===== src/rtl/logcap_cmd_initiator_pkg.sv =====
// Shared opcodes, status bit positions and FSM encoding for the capture-core command initiator.
package logcap_cmd_pkg;

    localparam logic [7:0] OP_NOP      = 8'h00;
    localparam logic [7:0] OP_START    = 8'h01;
    localparam logic [7:0] OP_ABORT    = 8'h02;
    localparam logic [7:0] OP_TRIG_CFG = 8'h03;
    localparam logic [7:0] OP_BUF_CFG  = 8'h04;
    localparam logic [7:0] OP_RD_DATA  = 8'h05;
    localparam logic [7:0] OP_RD_SIZE  = 8'h06;
    localparam logic [7:0] OP_ACK      = 8'h08;
    localparam logic [7:0] OP_RESET    = 8'h09;
    localparam logic [7:0] OP_RD_TRIG  = 8'h10;

    localparam int unsigned ST_ACK  = 3;
    localparam int unsigned ST_POST = 2;
    localparam int unsigned ST_PRE  = 1;
    localparam int unsigned ST_IDLE = 0;

    typedef enum logic [2:0] {
        S_IDLE,
        S_PRECLR,
        S_PREWAIT,
        S_ISSUE,
        S_WAITACK,
        S_CLEAR,
        S_WAITCLR,
        S_RESP
    } state_e;

    function automatic logic is_wait_state(state_e s);
        return (s == S_PREWAIT) || (s == S_WAITACK) || (s == S_WAITCLR);
    endfunction

    function automatic logic is_strobe_state(state_e s);
        return (s == S_PRECLR) || (s == S_ISSUE) || (s == S_CLEAR);
    endfunction

endpackage


===== src/rtl/logcap_cmd_initiator_if.sv =====
// Host-side request/response channel between the transport decoder and the command initiator.
interface logcap_cmd_initiator_if;

    logic        req_valid;
    logic        req_ready;
    logic [7:0]  req_opcode;
    logic [63:0] req_payload;
    logic        rsp_valid;
    logic        rsp_ready;
    logic [63:0] rsp_data;
    logic [7:0]  rsp_status;
    logic        rsp_timeout;

    modport master (
        output req_valid, req_opcode, req_payload, rsp_ready,
        input  req_ready, rsp_valid, rsp_data, rsp_status, rsp_timeout
    );

    modport slave (
        input  req_valid, req_opcode, req_payload, rsp_ready,
        output req_ready, rsp_valid, rsp_data, rsp_status, rsp_timeout
    );

endinterface


===== src/rtl/logcap_cmd_initiator_wait_timer.sv =====
// Cycle counter shared by the three wait states; flags the last permitted cycle of a wait.
module logcap_wait_timer #(
    parameter int unsigned TIMEOUT_CYCLES = 4096,
    parameter int unsigned TO_W           = 16
) (
    input  logic clk,
    input  logic reset,
    input  logic clear_i,
    input  logic enable_i,
    output logic expire_o
);

    localparam logic [TO_W-1:0] LAST = TO_W'(TIMEOUT_CYCLES - 1);

    logic [TO_W-1:0] count_q;
    logic [TO_W-1:0] count_d;

    // Saturates at LAST so a held enable can never wrap back to a fresh budget.
    always_comb begin
        count_d = count_q;
        if (clear_i) begin
            count_d = '0;
        end else if (enable_i && (count_q != LAST)) begin
            count_d = count_q + 1'b1;
        end
    end

    always_ff @(posedge clk) begin
        if (reset) begin
            count_q <= '0;
        end else begin
            count_q <= count_d;
        end
    end

    assign expire_o = enable_i && (count_q == LAST);

endmodule


===== src/rtl/logcap_cmd_initiator.sv =====
// HUB-side initiator: issues one host command to the capture core, waits for its ack, returns the response.
module logcap_cmd_initiator
    import logcap_cmd_pkg::*;
#(
    parameter int unsigned TIMEOUT_CYCLES = 4096,
    parameter int unsigned TO_W           = 16
) (
    input  logic                         clk,
    input  logic                         reset,
    logcap_cmd_initiator_if.slave        host,
    output logic [7:0]                   regIn0,
    output logic [7:0]                   regIn1,
    output logic [7:0]                   regIn2,
    output logic [7:0]                   regIn3,
    output logic [7:0]                   regIn4,
    output logic [7:0]                   regIn5,
    output logic [7:0]                   regIn6,
    output logic [7:0]                   regIn7,
    output logic [7:0]                   command,
    output logic                         command_strobe,
    input  logic [7:0]                   status,
    input  logic [7:0]                   regOut0,
    input  logic [7:0]                   regOut1,
    input  logic [7:0]                   regOut2,
    input  logic [7:0]                   regOut3,
    input  logic [7:0]                   regOut4,
    input  logic [7:0]                   regOut5,
    input  logic [7:0]                   regOut6,
    input  logic [7:0]                   regOut7,
    output logic                         busy
);

    state_e      state_q, state_d;
    logic [7:0]  opcode_q, opcode_d;
    logic [63:0] reg_in_q, reg_in_d;
    logic [63:0] rsp_data_q, rsp_data_d;
    logic [7:0]  rsp_status_q, rsp_status_d;
    logic        rsp_timeout_q, rsp_timeout_d;
    logic [7:0]  command_q, command_d;
    logic        strobe_q, strobe_d;
    logic        req_ready_q, req_ready_d;
    logic        busy_q, busy_d;
    logic        rsp_valid_q, rsp_valid_d;
    logic        expired;
    logic        ack;
    logic [63:0] reg_out;

    assign ack     = status[ST_ACK];
    assign reg_out = {regOut7, regOut6, regOut5, regOut4, regOut3, regOut2, regOut1, regOut0};

    logcap_wait_timer #(
        .TIMEOUT_CYCLES (TIMEOUT_CYCLES),
        .TO_W           (TO_W)
    ) u_timer (
        .clk      (clk),
        .reset    (reset),
        .clear_i  (!is_wait_state(state_q)),
        .enable_i (is_wait_state(state_q)),
        .expire_o (expired)
    );

    always_comb begin
        state_d       = state_q;
        opcode_d      = opcode_q;
        reg_in_d      = reg_in_q;
        rsp_data_d    = rsp_data_q;
        rsp_status_d  = rsp_status_q;
        rsp_timeout_d = rsp_timeout_q;

        case (state_q)
            S_IDLE: begin
                if (host.req_valid && req_ready_q) begin
                    opcode_d      = host.req_opcode;
                    reg_in_d      = host.req_payload;
                    rsp_data_d    = '0;
                    rsp_status_d  = '0;
                    rsp_timeout_d = 1'b0;
                    state_d       = ack ? S_PRECLR : S_ISSUE;
                end
            end
            S_PRECLR: state_d = S_PREWAIT;
            S_PREWAIT: begin
                if (!ack) begin
                    state_d = S_ISSUE;
                end else if (expired) begin
                    rsp_timeout_d = 1'b1;
                    rsp_status_d  = status;
                    state_d       = S_RESP;
                end
            end
            S_ISSUE: state_d = (opcode_q == OP_NOP) ? S_RESP : S_WAITACK;
            S_WAITACK: begin
                // regOut is valid on the same edge the ack rises, so capture here.
                if (ack) begin
                    rsp_data_d   = reg_out;
                    rsp_status_d = status;
                    state_d      = S_CLEAR;
                end else if (expired) begin
                    rsp_timeout_d = 1'b1;
                    rsp_data_d    = '0;
                    rsp_status_d  = status;
                    state_d       = S_RESP;
                end
            end
            S_CLEAR: state_d = S_WAITCLR;
            S_WAITCLR: begin
                if (!ack) begin
                    state_d = S_RESP;
                end else if (expired) begin
                    rsp_timeout_d = 1'b1;
                    rsp_data_d    = '0;
                    rsp_status_d  = status;
                    state_d       = S_RESP;
                end
            end
            S_RESP: begin
                if (host.rsp_ready) begin
                    state_d = S_IDLE;
                end
            end
            default: state_d = S_IDLE;
        endcase

        // Outputs are registered from the next state so they line up with the state they describe.
        strobe_d    = is_strobe_state(state_d);
        req_ready_d = (state_d == S_IDLE);
        busy_d      = (state_d != S_IDLE);
        rsp_valid_d = (state_d == S_RESP);
        command_d   = OP_NOP;
        if (state_d == S_ISSUE) begin
            command_d = opcode_d;
        end else if ((state_d == S_PRECLR) || (state_d == S_CLEAR)) begin
            command_d = OP_ACK;
        end
    end

    always_ff @(posedge clk) begin
        if (reset) begin
            state_q       <= S_IDLE;
            opcode_q      <= OP_NOP;
            reg_in_q      <= '0;
            rsp_data_q    <= '0;
            rsp_status_q  <= '0;
            rsp_timeout_q <= 1'b0;
            command_q     <= OP_NOP;
            strobe_q      <= 1'b0;
            req_ready_q   <= 1'b1;
            busy_q        <= 1'b0;
            rsp_valid_q   <= 1'b0;
        end else begin
            state_q       <= state_d;
            opcode_q      <= opcode_d;
            reg_in_q      <= reg_in_d;
            rsp_data_q    <= rsp_data_d;
            rsp_status_q  <= rsp_status_d;
            rsp_timeout_q <= rsp_timeout_d;
            command_q     <= command_d;
            strobe_q      <= strobe_d;
            req_ready_q   <= req_ready_d;
            busy_q        <= busy_d;
            rsp_valid_q   <= rsp_valid_d;
        end
    end

    assign host.req_ready   = req_ready_q;
    assign host.rsp_valid   = rsp_valid_q;
    assign host.rsp_data    = rsp_data_q;
    assign host.rsp_status  = rsp_status_q;
    assign host.rsp_timeout = rsp_timeout_q;

    assign regIn0 = reg_in_q[7:0];
    assign regIn1 = reg_in_q[15:8];
    assign regIn2 = reg_in_q[23:16];
    assign regIn3 = reg_in_q[31:24];
    assign regIn4 = reg_in_q[39:32];
    assign regIn5 = reg_in_q[47:40];
    assign regIn6 = reg_in_q[55:48];
    assign regIn7 = reg_in_q[63:56];

    assign command        = command_q;
    assign command_strobe = strobe_q;
    assign busy           = busy_q;

endmodule


===== src/flat_wrapper.sv =====
// flat-port wrapper written by rule: the top's interface ports become plain ports
module logcap_cmd_initiator_flat import logcap_cmd_pkg::*;
#(
    parameter int unsigned TIMEOUT_CYCLES = 4096,
    parameter int unsigned TO_W           = 16
)
  (clk, reset, regIn0, regIn1, regIn2, regIn3, regIn4, regIn5, regIn6, regIn7, command, command_strobe, status, regOut0, regOut1, regOut2, regOut3, regOut4, regOut5, regOut6, regOut7, busy, host_req_valid, host_req_opcode, host_req_payload, host_rsp_ready, host_req_ready, host_rsp_valid, host_rsp_data, host_rsp_status, host_rsp_timeout);
  logcap_cmd_initiator_if host_i ();
  input  logic clk;
  input  logic reset;
  output logic [7:0] regIn0;
  output logic [7:0] regIn1;
  output logic [7:0] regIn2;
  output logic [7:0] regIn3;
  output logic [7:0] regIn4;
  output logic [7:0] regIn5;
  output logic [7:0] regIn6;
  output logic [7:0] regIn7;
  output logic [7:0] command;
  output logic command_strobe;
  input  logic [7:0] status;
  input  logic [7:0] regOut0;
  input  logic [7:0] regOut1;
  input  logic [7:0] regOut2;
  input  logic [7:0] regOut3;
  input  logic [7:0] regOut4;
  input  logic [7:0] regOut5;
  input  logic [7:0] regOut6;
  input  logic [7:0] regOut7;
  output logic busy;
  input wire logic [$bits(host_i.req_valid)-1:0] host_req_valid;
  input wire logic [$bits(host_i.req_opcode)-1:0] host_req_opcode;
  input wire logic [$bits(host_i.req_payload)-1:0] host_req_payload;
  input wire logic [$bits(host_i.rsp_ready)-1:0] host_rsp_ready;
  output wire logic [$bits(host_i.req_ready)-1:0] host_req_ready;
  output wire logic [$bits(host_i.rsp_valid)-1:0] host_rsp_valid;
  output wire logic [$bits(host_i.rsp_data)-1:0] host_rsp_data;
  output wire logic [$bits(host_i.rsp_status)-1:0] host_rsp_status;
  output wire logic [$bits(host_i.rsp_timeout)-1:0] host_rsp_timeout;
  assign host_i.req_valid = host_req_valid;
  assign host_i.req_opcode = host_req_opcode;
  assign host_i.req_payload = host_req_payload;
  assign host_i.rsp_ready = host_rsp_ready;
  assign host_req_ready = host_i.req_ready;
  assign host_rsp_valid = host_i.rsp_valid;
  assign host_rsp_data = host_i.rsp_data;
  assign host_rsp_status = host_i.rsp_status;
  assign host_rsp_timeout = host_i.rsp_timeout;
  logcap_cmd_initiator #(.TIMEOUT_CYCLES(TIMEOUT_CYCLES), .TO_W(TO_W)) u_core (.clk(clk), .reset(reset), .host(host_i), .regIn0(regIn0), .regIn1(regIn1), .regIn2(regIn2), .regIn3(regIn3), .regIn4(regIn4), .regIn5(regIn5), .regIn6(regIn6), .regIn7(regIn7), .command(command), .command_strobe(command_strobe), .status(status), .regOut0(regOut0), .regOut1(regOut1), .regOut2(regOut2), .regOut3(regOut3), .regOut4(regOut4), .regOut5(regOut5), .regOut6(regOut6), .regOut7(regOut7), .busy(busy));
endmodule

===== config.mk =====
export PLATFORM = asap7
export DESIGN_NAME = logcap_cmd_initiator_flat
export DESIGN_NICKNAME = d
export VERILOG_FILES = /design/src/rtl/logcap_cmd_initiator_pkg.sv /design/src/rtl/logcap_cmd_initiator_if.sv /design/src/rtl/logcap_cmd_initiator_wait_timer.sv /design/src/rtl/logcap_cmd_initiator.sv /design/src/flat_wrapper.sv
export SDC_FILE = /design/constraint.sdc
export NUM_CORES = 1
export LEC_CHECK = 0
export BUFFER_PORTS_ARGS = -buffer_cell BUFx2_ASAP7_75t_R
export CORE_ASPECT_RATIO = 0.9
export CORE_MARGIN = 0.75
export CORE_UTILIZATION = 30
export CORNER = WC
export DETAILED_ROUTE_END_ITERATION = 12
export MAX_ROUTING_LAYER = M5
export SYNTH_ARGS = -nofsm -noshare
export SYNTH_HDL_FRONTEND = slang
export SYNTH_SLANG_ARGS = --single-unit

===== constraint.sdc =====
# times in ps, capacitances in fF
create_clock -name clk -period 1490 [get_ports clk]
set_input_delay 298 -clock clk [delete_from_list [all_inputs] [get_ports clk]]
set_output_delay 298 -clock clk [all_outputs]
set_load 2 [all_outputs]

==> impl_metrics.ini, run 1 <==
[run_status]
status = finished, final reports clean

[floorplan]
core_area_um2 = 367
chipHeight_um = 19.8
boundaryPins = 297
std_cell_rows = 67
die-area_um2 = 432
initial_core_util_pct = 30.4
dieWidth_um = 21.8

[placed_design]
gp_routability_congestion = 0.578
dpl.cell_count = 1135
buffer_ports.inserted = 296
hpwl_um = 1690

[setup_path]
critical_path_start = host_req_valid
critPathCaptureType = flip-flop
worst_r2r_startpoint = u_core.u_timer.count_q[4]
classification_of_the_worst_setup_path = input port to flip-flop
critPathMaxFanout = 96
endpoint_arrival_time_on_the_critical_path_ps = 788
critPathRequiredTime_ps = 1596
timing.critical_path.from_type = input port

[sta]
clock_skew_ps = 9.92
final_hold_viol_count = 0
fin_tns_setup_ps = 0
final-setup-viol-count = 0
setup_repair_after_global_routing_missed_its_margin = false
report.final.slew_viol_count = 0
layout_worst_path_cycle_share_pct = 45.8
achievable-frequency_mhz = 1470
timing.slew.headroom_pct = 17.0
final_period_minus_worst_setup_slack_ps = 682
worst_pin_slew_ps = 266

[power]
pwr_density_cell_nw_per_um2 = 3040
power.ir.vdd_worst_v = 0.000845
power_leakage_nw = 1640

[synth]
netlist.area_leader.share_pct = 46.0
postSynthRegisterBits = 176
ys_seq_area_share_pct = 46.0
synthDistinctLibCells = 29
synth_top_cells_by_area = DFFHQNx1_ASAP7_75t_R (46%), BUFx2_ASAP7_75t_R (7.8%), OA211x2_ASAP7_75t_R (7.2%)
syn_avg_cell_area_um2 = 0.126
yosysTopAreaCell = DFFHQNx1_ASAP7_75t_R
syn_area_um2 = 112
gate_count_of_the_mapped_netlist = 887
ys_warn_count = 1
synthesis.nets = 1035

[routing]
routed_wl_um = 2350
final_antenna_net_count = 0
drc = 0
drt-initial-drc-count = 313
drt-pass1-iter-count = 4
wl_m4_um = 207
wl_m3_um = 948
wl_per_cell_um = 2.02
vias = 7687
via_per_inst = 6.60
route.layer.m2.wl_um = 946

[clock_tree]
cts.reportedPaths.clkPinSlew_ps = 24
root_buffer = BUFx4_ASAP7_75t_R
clock_sinks = 176
worstSkewPairLatency_ps = 128
ctsHtreeMaxLevel = 4
postCtsSetupBuffers = 0
cts_buffer_depth = 2
cts-buffers-inserted = 17
post_cts_resize_count = 0
tritoncts_clock_tree = built
cts_hold_buf = 0

[final_layout]
antenna-diode-count = 0
layout_common_cells = BUFx2_ASAP7_75t_R (300), DFFHQNx1_ASAP7_75t_R (176), INVx1_ASAP7_75t_R (167), NAND2x1_ASAP7_75t_R (80), OA211x2_ASAP7_75t_R (69)
filler_cell_count = 1731
final_layout_size_suffix_gt1_share_pct = 43.4
num-nets-final = 1168
leading_cell_type_in_the_layout_fill_and_taps_excluded = BUFx2_ASAP7_75t_R
flow.area_growth_from_synthesis_pct = 14.3
layoutNonFillerInstCount = 1165

[global_route]
grt_start_max_net_pins = 97
overflow_after_grt = 0
wire_length_of_the_first_global_routing_pass_um = 3540
vias_in_the_first_global_route = 7205
total_global_route_track_usage_pct = 8.28

[worst_hold_path]
min-delay-path-class = flip-flop to flip-flop
timing.hold.worst.start = u_core.u_timer.count_q[7]

[flow_run]
maxCapViolations = 0
[sequential cells by signal, indices dropped and copies added, names as in the netlist]
signal and flops:
u_core.busy 1, u_core.command 8, u_core.command_strobe 1, u_core.host.req_ready 1, u_core.host.rsp_data 64, u_core.host.rsp_status 8, u_core.host.rsp_timeout 1, u_core.host.rsp_valid 1
u_core.opcode_q 8, u_core.reg_in_q 64, u_core.state_q 3, u_core.u_timer.count_q 16
[logic make-up (layout without fill, tap and decap cells)]
| family | Yosys count | in the layout | synth area share (%) |
|---|---|---|---|
| buffers and inverters | 355 | 499 | 20.0 |
| AOI/OAI and AO/OA | 186 | 186 | 19.4 |
| DFF | 176 | 176 | 46.0 |
| and+or+nand+nor | 164 | 164 | 13.6 |
| xor gates and xnor gates | 6 | 6 | 0.863 |
[cells in the mapped netlist]
| cell | count |
|---|---|
| AND2x2_ASAP7_75t_R | 15 |
| AND3x1_ASAP7_75t_R | 14 |
| AND4x1_ASAP7_75t_R | 11 |
| AND5x1_ASAP7_75t_R | 3 |
| AO211x2_ASAP7_75t_R | 2 |
| AO21x1_ASAP7_75t_R | 12 |
| AO221x1_ASAP7_75t_R | 2 |
| AO32x1_ASAP7_75t_R | 64 |
| AOI211x1_ASAP7_75t_R | 1 |
| AOI21x1_ASAP7_75t_R | 10 |
| BUFx2_ASAP7_75t_R | 119 |
| BUFx3_ASAP7_75t_R | 61 |
| BUFx4f_ASAP7_75t_R | 1 |
| BUFx6f_ASAP7_75t_R | 6 |
| DFFHQNx1_ASAP7_75t_R | 176 |
| INVx1_ASAP7_75t_R | 168 |
| NAND2x1_ASAP7_75t_R | 80 |
| NOR2x1_ASAP7_75t_R | 4 |
| NOR3x1_ASAP7_75t_R | 4 |
| OA211x2_ASAP7_75t_R | 69 |
| OA21x2_ASAP7_75t_R | 15 |
| OA31x2_ASAP7_75t_R | 2 |
| OAI21x1_ASAP7_75t_R | 9 |
| OR2x2_ASAP7_75t_R | 5 |
| OR3x1_ASAP7_75t_R | 10 |
| OR4x1_ASAP7_75t_R | 14 |
| OR5x1_ASAP7_75t_R | 4 |
| XNOR2x2_ASAP7_75t_R | 1 |
| XOR2x2_ASAP7_75t_R | 5 |
[where the power goes]
part	internal, mW	switching, mW
sequential	0.148	0.0137
clock	0.0480	0.0406
combinational	0.0621	0.0731
total	0.258	0.127
[per-layer routing]
layer	up-vias	share of wire, %	global-route usage (%)
M5	0	11	4.15
M3	489	40	10.7
M7	-	0	-
M2	3883	40	14.4
M1	3072	-	-
M4	243	8.8	2.50
M6	0	0	-
[stage by stage]
stage / power (mW) / area (um2) / util [%] / hold WS, ps / setup WS (ps)
4_1_cts: 0.390 / 127 / 34.7 / 78.7 / 815
3_5_place_dp: 0.302 / 123 / 33.4 / 78.5 / 694
5_1_grt: 0.401 / 127 / 34.7 / 83.8 / 799
3_3_place_gp: 0.302 / 123 / 33.4 / 78.6 / 696
2_1_floorplan: 0.291 / 112 / - / 75.2 / 855
6_report: 0.387 / 127 / 34.7 / 78.2 / 808
[worst max-delay path, cell delays in order]
cell	delay, ps
BUFx2_ASAP7_75t_R	29
INVx1_ASAP7_75t_R	21
OR4x1_ASAP7_75t_R	74
BUFx6f_ASAP7_75t_R	111
BUFx3_ASAP7_75t_R	131
NAND2x1_ASAP7_75t_R	26
OA211x2_ASAP7_75t_R	61
[layout make-up]
| class | count | area, um2 | share of cell area, % |
|---|---|---|---|
| sequential | 176 | 51.3 | 40.3 |
| multi-input combinational | 356 | 37.9 | 29.7 |
| timing repair buffer | 301 | 22.0 | 17.3 |
| inverter | 168 | 7.39 | 5.80 |
| clock buffer | 23 | 4.30 | 3.37 |
| tap | 134 | 3.91 | 3.07 |
| clock inverter | 7 | 0.612 | 0.480 |
[final timing paths]
kind	end	slack (ps)	cells after the start
worst min register to register	u_core.u_timer.count_q[7]	78	1
worst max register to register	u_core.host.rsp_data[14]	814	6
worst max-delay path	u_core.reg_in_q[59]	808	7
worst min-delay path	u_core.u_timer.count_q[7]	78	1
(Power assumes the default switching activity.)
==> run 2, diff against run 1 <==
==> constraint.sdc (replaced) <==
# times in ps, capacitances in fF
create_clock -name clk -period 600 [get_ports clk]
set_input_delay 120 -clock clk [delete_from_list [all_inputs] [get_ports clk]]
set_output_delay 120 -clock clk [all_outputs]
set_load 2 [all_outputs]
==> run 2 against run 1 <==
  * Cell area rose by 1.7%
  * Setup slack got worse by 760 ps
  * Global-route usage rose by 0.19 points
  * Power rose to 2.6 times the previous value
  * Combinational power rose to 2.5 times the previous value
  * Non-clock buffer count rose by 6
  * Sequential share of layout area fell by 0.66 points
  * Worst hold slack got worse by 56 ps
  * Die area did not move
  * Register-to-register slack got worse by 770 ps
  * Critical path type is now flip-flop to flip-flop
==> impl_metrics.ini, run 2 (synthesis results as in run 1) <==
[sta]
achievable-frequency_mhz = 1810
final-setup-viol-count = 0
worst_pin_slew_ps = 212
setup_repair_after_global_routing_missed_its_margin = false
final_hold_viol_count = 0
final_period_minus_worst_setup_slack_ps = 552
report.final.slew_viol_count = 0
worst_slack_ps = 48.1
clock_skew_ps = 8.48
timing.slew.headroom_pct = 33.7
layout_worst_path_cycle_share_pct = 92.0
fin_tns_setup_ps = 0

[final_layout]
leading_cell_type_in_the_layout_fill_and_taps_excluded = BUFx2_ASAP7_75t_R
antenna-diode-count = 0
flow.area_growth_from_synthesis_pct = 16.2
final_layout_size_suffix_gt1_share_pct = 43.7
final_design_area_no_fill_um2 = 130
num-nets-final = 1174
layoutNonFillerInstCount = 1172
post-route-util_pct = 35.3
layout_common_cells = BUFx2_ASAP7_75t_R (302), DFFHQNx1_ASAP7_75t_R (176), INVx1_ASAP7_75t_R (167), NAND2x1_ASAP7_75t_R (80), OA211x2_ASAP7_75t_R (69)

[setup_path]
ff2ff_path_depth = 6
critPathSlowestCell = OR5x1_ASAP7_75t_R
endpoint_of_the_lowest_slack_register_to_register_path = u_core.host.rsp_data[26]
critPathRequiredTime_ps = 717
worst_path_largest_cell_delay_ps = 103
rrSetupSlack_ps = 48
path_depth = 6
critPathMaxFanout = 39
critPathCaptureType = flip-flop
worst_r2r_startpoint = u_core.u_timer.count_q[4]
worst_setup_path_endpoint = u_core.host.rsp_data[26]
timing.critical_path.from_type = flip-flop
endpoint_arrival_time_on_the_critical_path_ps = 669
cp_cell_sequence = OR4x1 > OR5x1 > OR3x1 > AO221x2 > BUFx6f > AO32x1
count_of_buffer_and_inverter_cells_on_the_critical_path = 1
critical_path_s_top_delay_family = simple AND/OR/NAND/NOR gates
classification_of_the_worst_setup_path = flip-flop to flip-flop
critical_path_start = u_core.u_timer.count_q[4]

[placed_design]
dp_slack_ps = 66.6
buffer_ports.inserted = 296
dpl.cell_count = 1140
hpwl_um = 1730
gp_routability_congestion = 0.587
placed_area_um2 = 123

[clock_tree]
cts_hold_buf = 0
tritoncts_clock_tree = built
cts-buffers-inserted = 17
worstSkewPairLatency_ps = 127
post_cts_resize_count = 0
cts.reportedPaths.clkPinSlew_ps = 26
postCtsSetupBuffers = 0
ctsHtreeMaxLevel = 4
root_buffer = BUFx4_ASAP7_75t_R
clock_sinks = 176
cts_buffer_depth = 2

[routing]
drt-pass1-iter-count = 4
vias = 7674
top_layer_reached_by_signal_wires = M5
wl_per_cell_um = 2.03
via_per_inst = 6.55
wl_m4_um = 209
drc = 0
wl_m3_um = 967
drt-initial-drc-count = 284
route.layer.m2.wl_um = 944
routed_wl_um = 2370
final_antenna_net_count = 0

[power]
power_leakage_nw = 1690
pwr_density_cell_nw_per_um2 = 7700
power.ir.vdd_worst_v = 0.00285

[worst_hold_path]
min-delay-path-class = input port to flip-flop

[floorplan]
boundaryPins = 297
dieWidth_um = 21.8
chipHeight_um = 19.8
initial_core_util_pct = 30.4
std_cell_rows = 67
die-area_um2 = 432
core_area_um2 = 367

[global_route]
overflow_after_grt = 0
wire_length_of_the_first_global_routing_pass_um = 3600
total_global_route_track_usage_pct = 8.48
vias_in_the_first_global_route = 7035
grt_start_max_net_pins = 138

[flow_run]
maxCapViolations = 0

[run_status]
status = finished, final reports clean
run 2: worst min-delay path by stage:
stage / from / endpoint / slack (ps) / depth (start not counted)
finish: regOut0[5] / u_core.host.rsp_data[5] / 22 / 2
global route: regOut4[4] / u_core.host.rsp_data[36] / 10 / 2
CTS: regOut4[3] / u_core.host.rsp_data[35] / 16 / 2
detailed placement: u_core.u_timer.count_q[7] / u_core.u_timer.count_q[7] / 78 / 1
global placement: u_core.u_timer.count_q[7] / u_core.u_timer.count_q[7] / 77 / 1
floorplan: u_core.u_timer.count_q[7] / u_core.u_timer.count_q[7] / 75 / 1
run 2: final cells by class:
class	count	area (um2)
flip-flops and latches	176	51.3
repair buffers	307	23.1
well taps	134	3.91
clock inverters	7	0.685
multi-input cells	356	37.9
inverters	168	7.39
fillers	1748	238
clock buffers	24	5.28
run 2: through the flow:
| step | power, mW | hold slack (ps) |
|---|---|---|
| 5_1_grt | 1.04 | 10.5 |
| 4_1_cts | 1.01 | 16.2 |
| 3_3_place_gp | 0.750 | 77.5 |
| 3_5_place_dp | 0.751 | 78.5 |
| 6_report | 0.998 | 22.0 |
| 2_1_floorplan | 0.720 | 75.2 |
run 2: routing by layer:
layer,GRT usage (%),vias to the layer above
M1,-,3085
M2,14.7,3870
M3,11.1,492
M4,2.41,227
M5,4.27,0
M6,-,0
M7,-,-
run 2: power breakdown:
group	switching [mW]	leakage (nW)	total (mW)	internal (mW)
sequential	0.0335	459	0.401	0.367
combinational	0.182	1110	0.340	0.157
clock	0.105	122	0.257	0.151
total	0.321	1690	0.998	0.675
==> run 3, diff against run 2 <==
--- a/config.mk
+++ b/config.mk
@@ -5,12 +5,12 @@
 export SDC_FILE = /design/constraint.sdc
 export NUM_CORES = 1
 export LEC_CHECK = 0
-export BUFFER_PORTS_ARGS = -buffer_cell BUFx2_ASAP7_75t_R
-export CORE_ASPECT_RATIO = 0.9
+export CORE_ASPECT_RATIO = 0.75
 export CORE_MARGIN = 0.75
 export CORE_UTILIZATION = 30
 export CORNER = WC
 export DETAILED_ROUTE_END_ITERATION = 12
+export DONT_BUFFER_PORTS = 1
 export MAX_ROUTING_LAYER = M5
 export SYNTH_ARGS = -nofsm -noshare
 export SYNTH_HDL_FRONTEND = slang
==> run 3 against run 2 <==
  * Power rose by 0.41%
  * Maximum frequency rose by 4.1%
  * Wire length fell by 8.2%
  * Sequential power barely moved
  * Clock skew rose by 2.2 ps
  * Critical path type unchanged
  * Largest power group unchanged
  * Highest routed layer unchanged
==> impl_metrics.ini, run 3 (synthesis results as in run 1) <==
[floorplan]
die-area_um2 = 432
std_cell_rows = 61
core_area_um2 = 366
initial_core_util_pct = 30.4
dieWidth_um = 23.8
chipHeight_um = 18.2
boundaryPins = 297

[run_status]
status = finished, final reports clean

[setup_path]
endpoint_arrival_time_on_the_critical_path_ps = 632
critPathSlowestCell = OR5x1_ASAP7_75t_R
timing.critical_path.from_type = flip-flop
worst_path_largest_cell_delay_ps = 101
critPathMaxFanout = 28
worst_r2r_startpoint = u_core.u_timer.count_q[4]
critPathRequiredTime_ps = 702
ff2ff_path_depth = 6
cp_cell_sequence = OR4x1 > OR5x1 > OR3x1 > AO221x2 > BUFx6f > AO32x1
critPathCaptureType = flip-flop
endpoint_of_the_lowest_slack_register_to_register_path = u_core.host.rsp_data[35]
rrSetupSlack_ps = 70
classification_of_the_worst_setup_path = flip-flop to flip-flop

[sta]
setup_repair_after_global_routing_missed_its_margin = false
final_period_minus_worst_setup_slack_ps = 530
final_hold_viol_count = 0
clock_skew_ps = 10.7
achievable-frequency_mhz = 1890
fin_tns_setup_ps = 0
worst_pin_slew_ps = 241
timing.slew.headroom_pct = 24.8
layout_worst_path_cycle_share_pct = 88.3
final-setup-viol-count = 0
report.final.slew_viol_count = 0

[placed_design]
buffer_ports.inserted = 0
hpwl_um = 1560
gp_routability_congestion = 0.598
dpl.cell_count = 833

[final_layout]
layout_common_cells = DFFHQNx1_ASAP7_75t_R (176), INVx1_ASAP7_75t_R (167), NAND2x1_ASAP7_75t_R (80), OA211x2_ASAP7_75t_R (69), AO32x1_ASAP7_75t_R (64)
flow.area_growth_from_synthesis_pct = -1.75
antenna-diode-count = 0
final_layout_size_suffix_gt1_share_pct = 21.4
leading_cell_type_in_the_layout_fill_and_taps_excluded = DFFHQNx1_ASAP7_75t_R
num-nets-final = 879
layoutNonFillerInstCount = 865

[power]
switchingPower_mw = 0.320
share_clk_of_total_power_pct = 31.3
comb_power_share_pct = 28.6
pwr_density_cell_nw_per_um2 = 9140
power.ir.vdd_worst_v = 0.00284
sw_frac_of_total_pct = 31.9
power.sequential.fraction_pct = 40.1
power.internal_mw = 0.681
power_leakage_nw = 1300

[clock_tree]
cts.reportedPaths.clkPinSlew_ps = 20
worstSkewPairLatency_ps = 117
ctsHtreeMaxLevel = 4
cts_buffer_depth = 2
root_buffer = BUFx8_ASAP7_75t_R
postCtsSetupBuffers = 0
clock_sinks = 176
cts-buffers-inserted = 17
tritoncts_clock_tree = built

[global_route]
grt_start_max_net_pins = 94
overflow_after_grt = 0
wire_length_of_the_first_global_routing_pass_um = 3130
vias_in_the_first_global_route = 5918
total_global_route_track_usage_pct = 7.65

[routing]
via_per_inst = 7.54
drt-pass1-iter-count = 4
routed_wl_um = 2180
final_antenna_net_count = 0
vias = 6518
drt-initial-drc-count = 216
wl_per_cell_um = 2.52
drc = 0

[worst_hold_path]
min_to = u_core.host.rsp_data[3]
timing.hold.worst.start = regOut0[3]
whs_path_depth = 1
min-delay-path-class = input port to flip-flop

[flow_run]
maxCapViolations = 0
[run 3: layout make-up]
class,instances,area [um2]
multi-input combinational,356,37.9
clock buffer,24,6.85
sequential,176,51.3
tap,122,3.56
timing repair buffer,12,1.44
clock inverter,7,1.14
fill,1545,257
inverter,168,7.39
[run 3: worst max-delay path by stage]
stage | from | to | slack (ps) | cells past startpoint
2_1_floorplan | u_core.u_timer.count_q[4] | u_core.host.rsp_data[0] | 63 | 9
3_3_place_gp | u_core.u_timer.count_q[4] | u_core.host.rsp_data[35] | 85 | 6
3_5_place_dp | u_core.u_timer.count_q[4] | u_core.host.rsp_data[42] | 83 | 6
4_1_cts | u_core.u_timer.count_q[4] | u_core.host.rsp_data[42] | 71 | 6
5_1_grt | u_core.u_timer.count_q[4] | u_core.host.rsp_data[16] | 58 | 6
6_report | u_core.u_timer.count_q[4] | u_core.host.rsp_data[35] | 70 | 6
[run 3: per-layer routing]
layer,track usage [%],routed length [um]
M2,12.8,818
M3,8.67,784
M4,3.70,282
M5,4.46,294
M6,-,0
M7,-,0
[run 3: critical path, delay by kind of cell (launching register included)]
family                 cells  cell delay (ps)
AO/OA/AOI/OAI              2              135
flip-flops                 1               98
buffers and inverters      1               56
AND/OR/NAND/NOR            3              220
[run 3: through the flow]
step	power, mW	setup slack, ps	hold slack [ps]	utilization (%)	instance area, um2
final	1.00	70.1	10.7	29.9	110
after global routing	1.04	58.1	3.47	29.9	110
after CTS	1.01	70.7	4.53	29.9	110
after detailed placement	0.697	82.7	78.5	27.7	102
after global placement	0.697	85.2	77.7	27.7	102
after floorplan	0.720	63.0	75.2	-	112
[run 3: timing repair]
item | in CTS | in global routing
resized for setup | 0 | 0
endpoints found under the hold margin | 8 | 0
hold buffers | 1 | 0
endpoints found under the setup margin | 0 | 0
[run 3: power groups by stage]
stage / clock (mW) / sequential (mW) / combinational, mW
floorplan: 0 / 0.404 / 0.317
global placement: 0 / 0.411 / 0.286
detailed placement: 0 / 0.411 / 0.286
CTS: 0.319 / 0.402 / 0.288
global route: 0.329 / 0.405 / 0.304
finish: 0.313 / 0.402 / 0.287
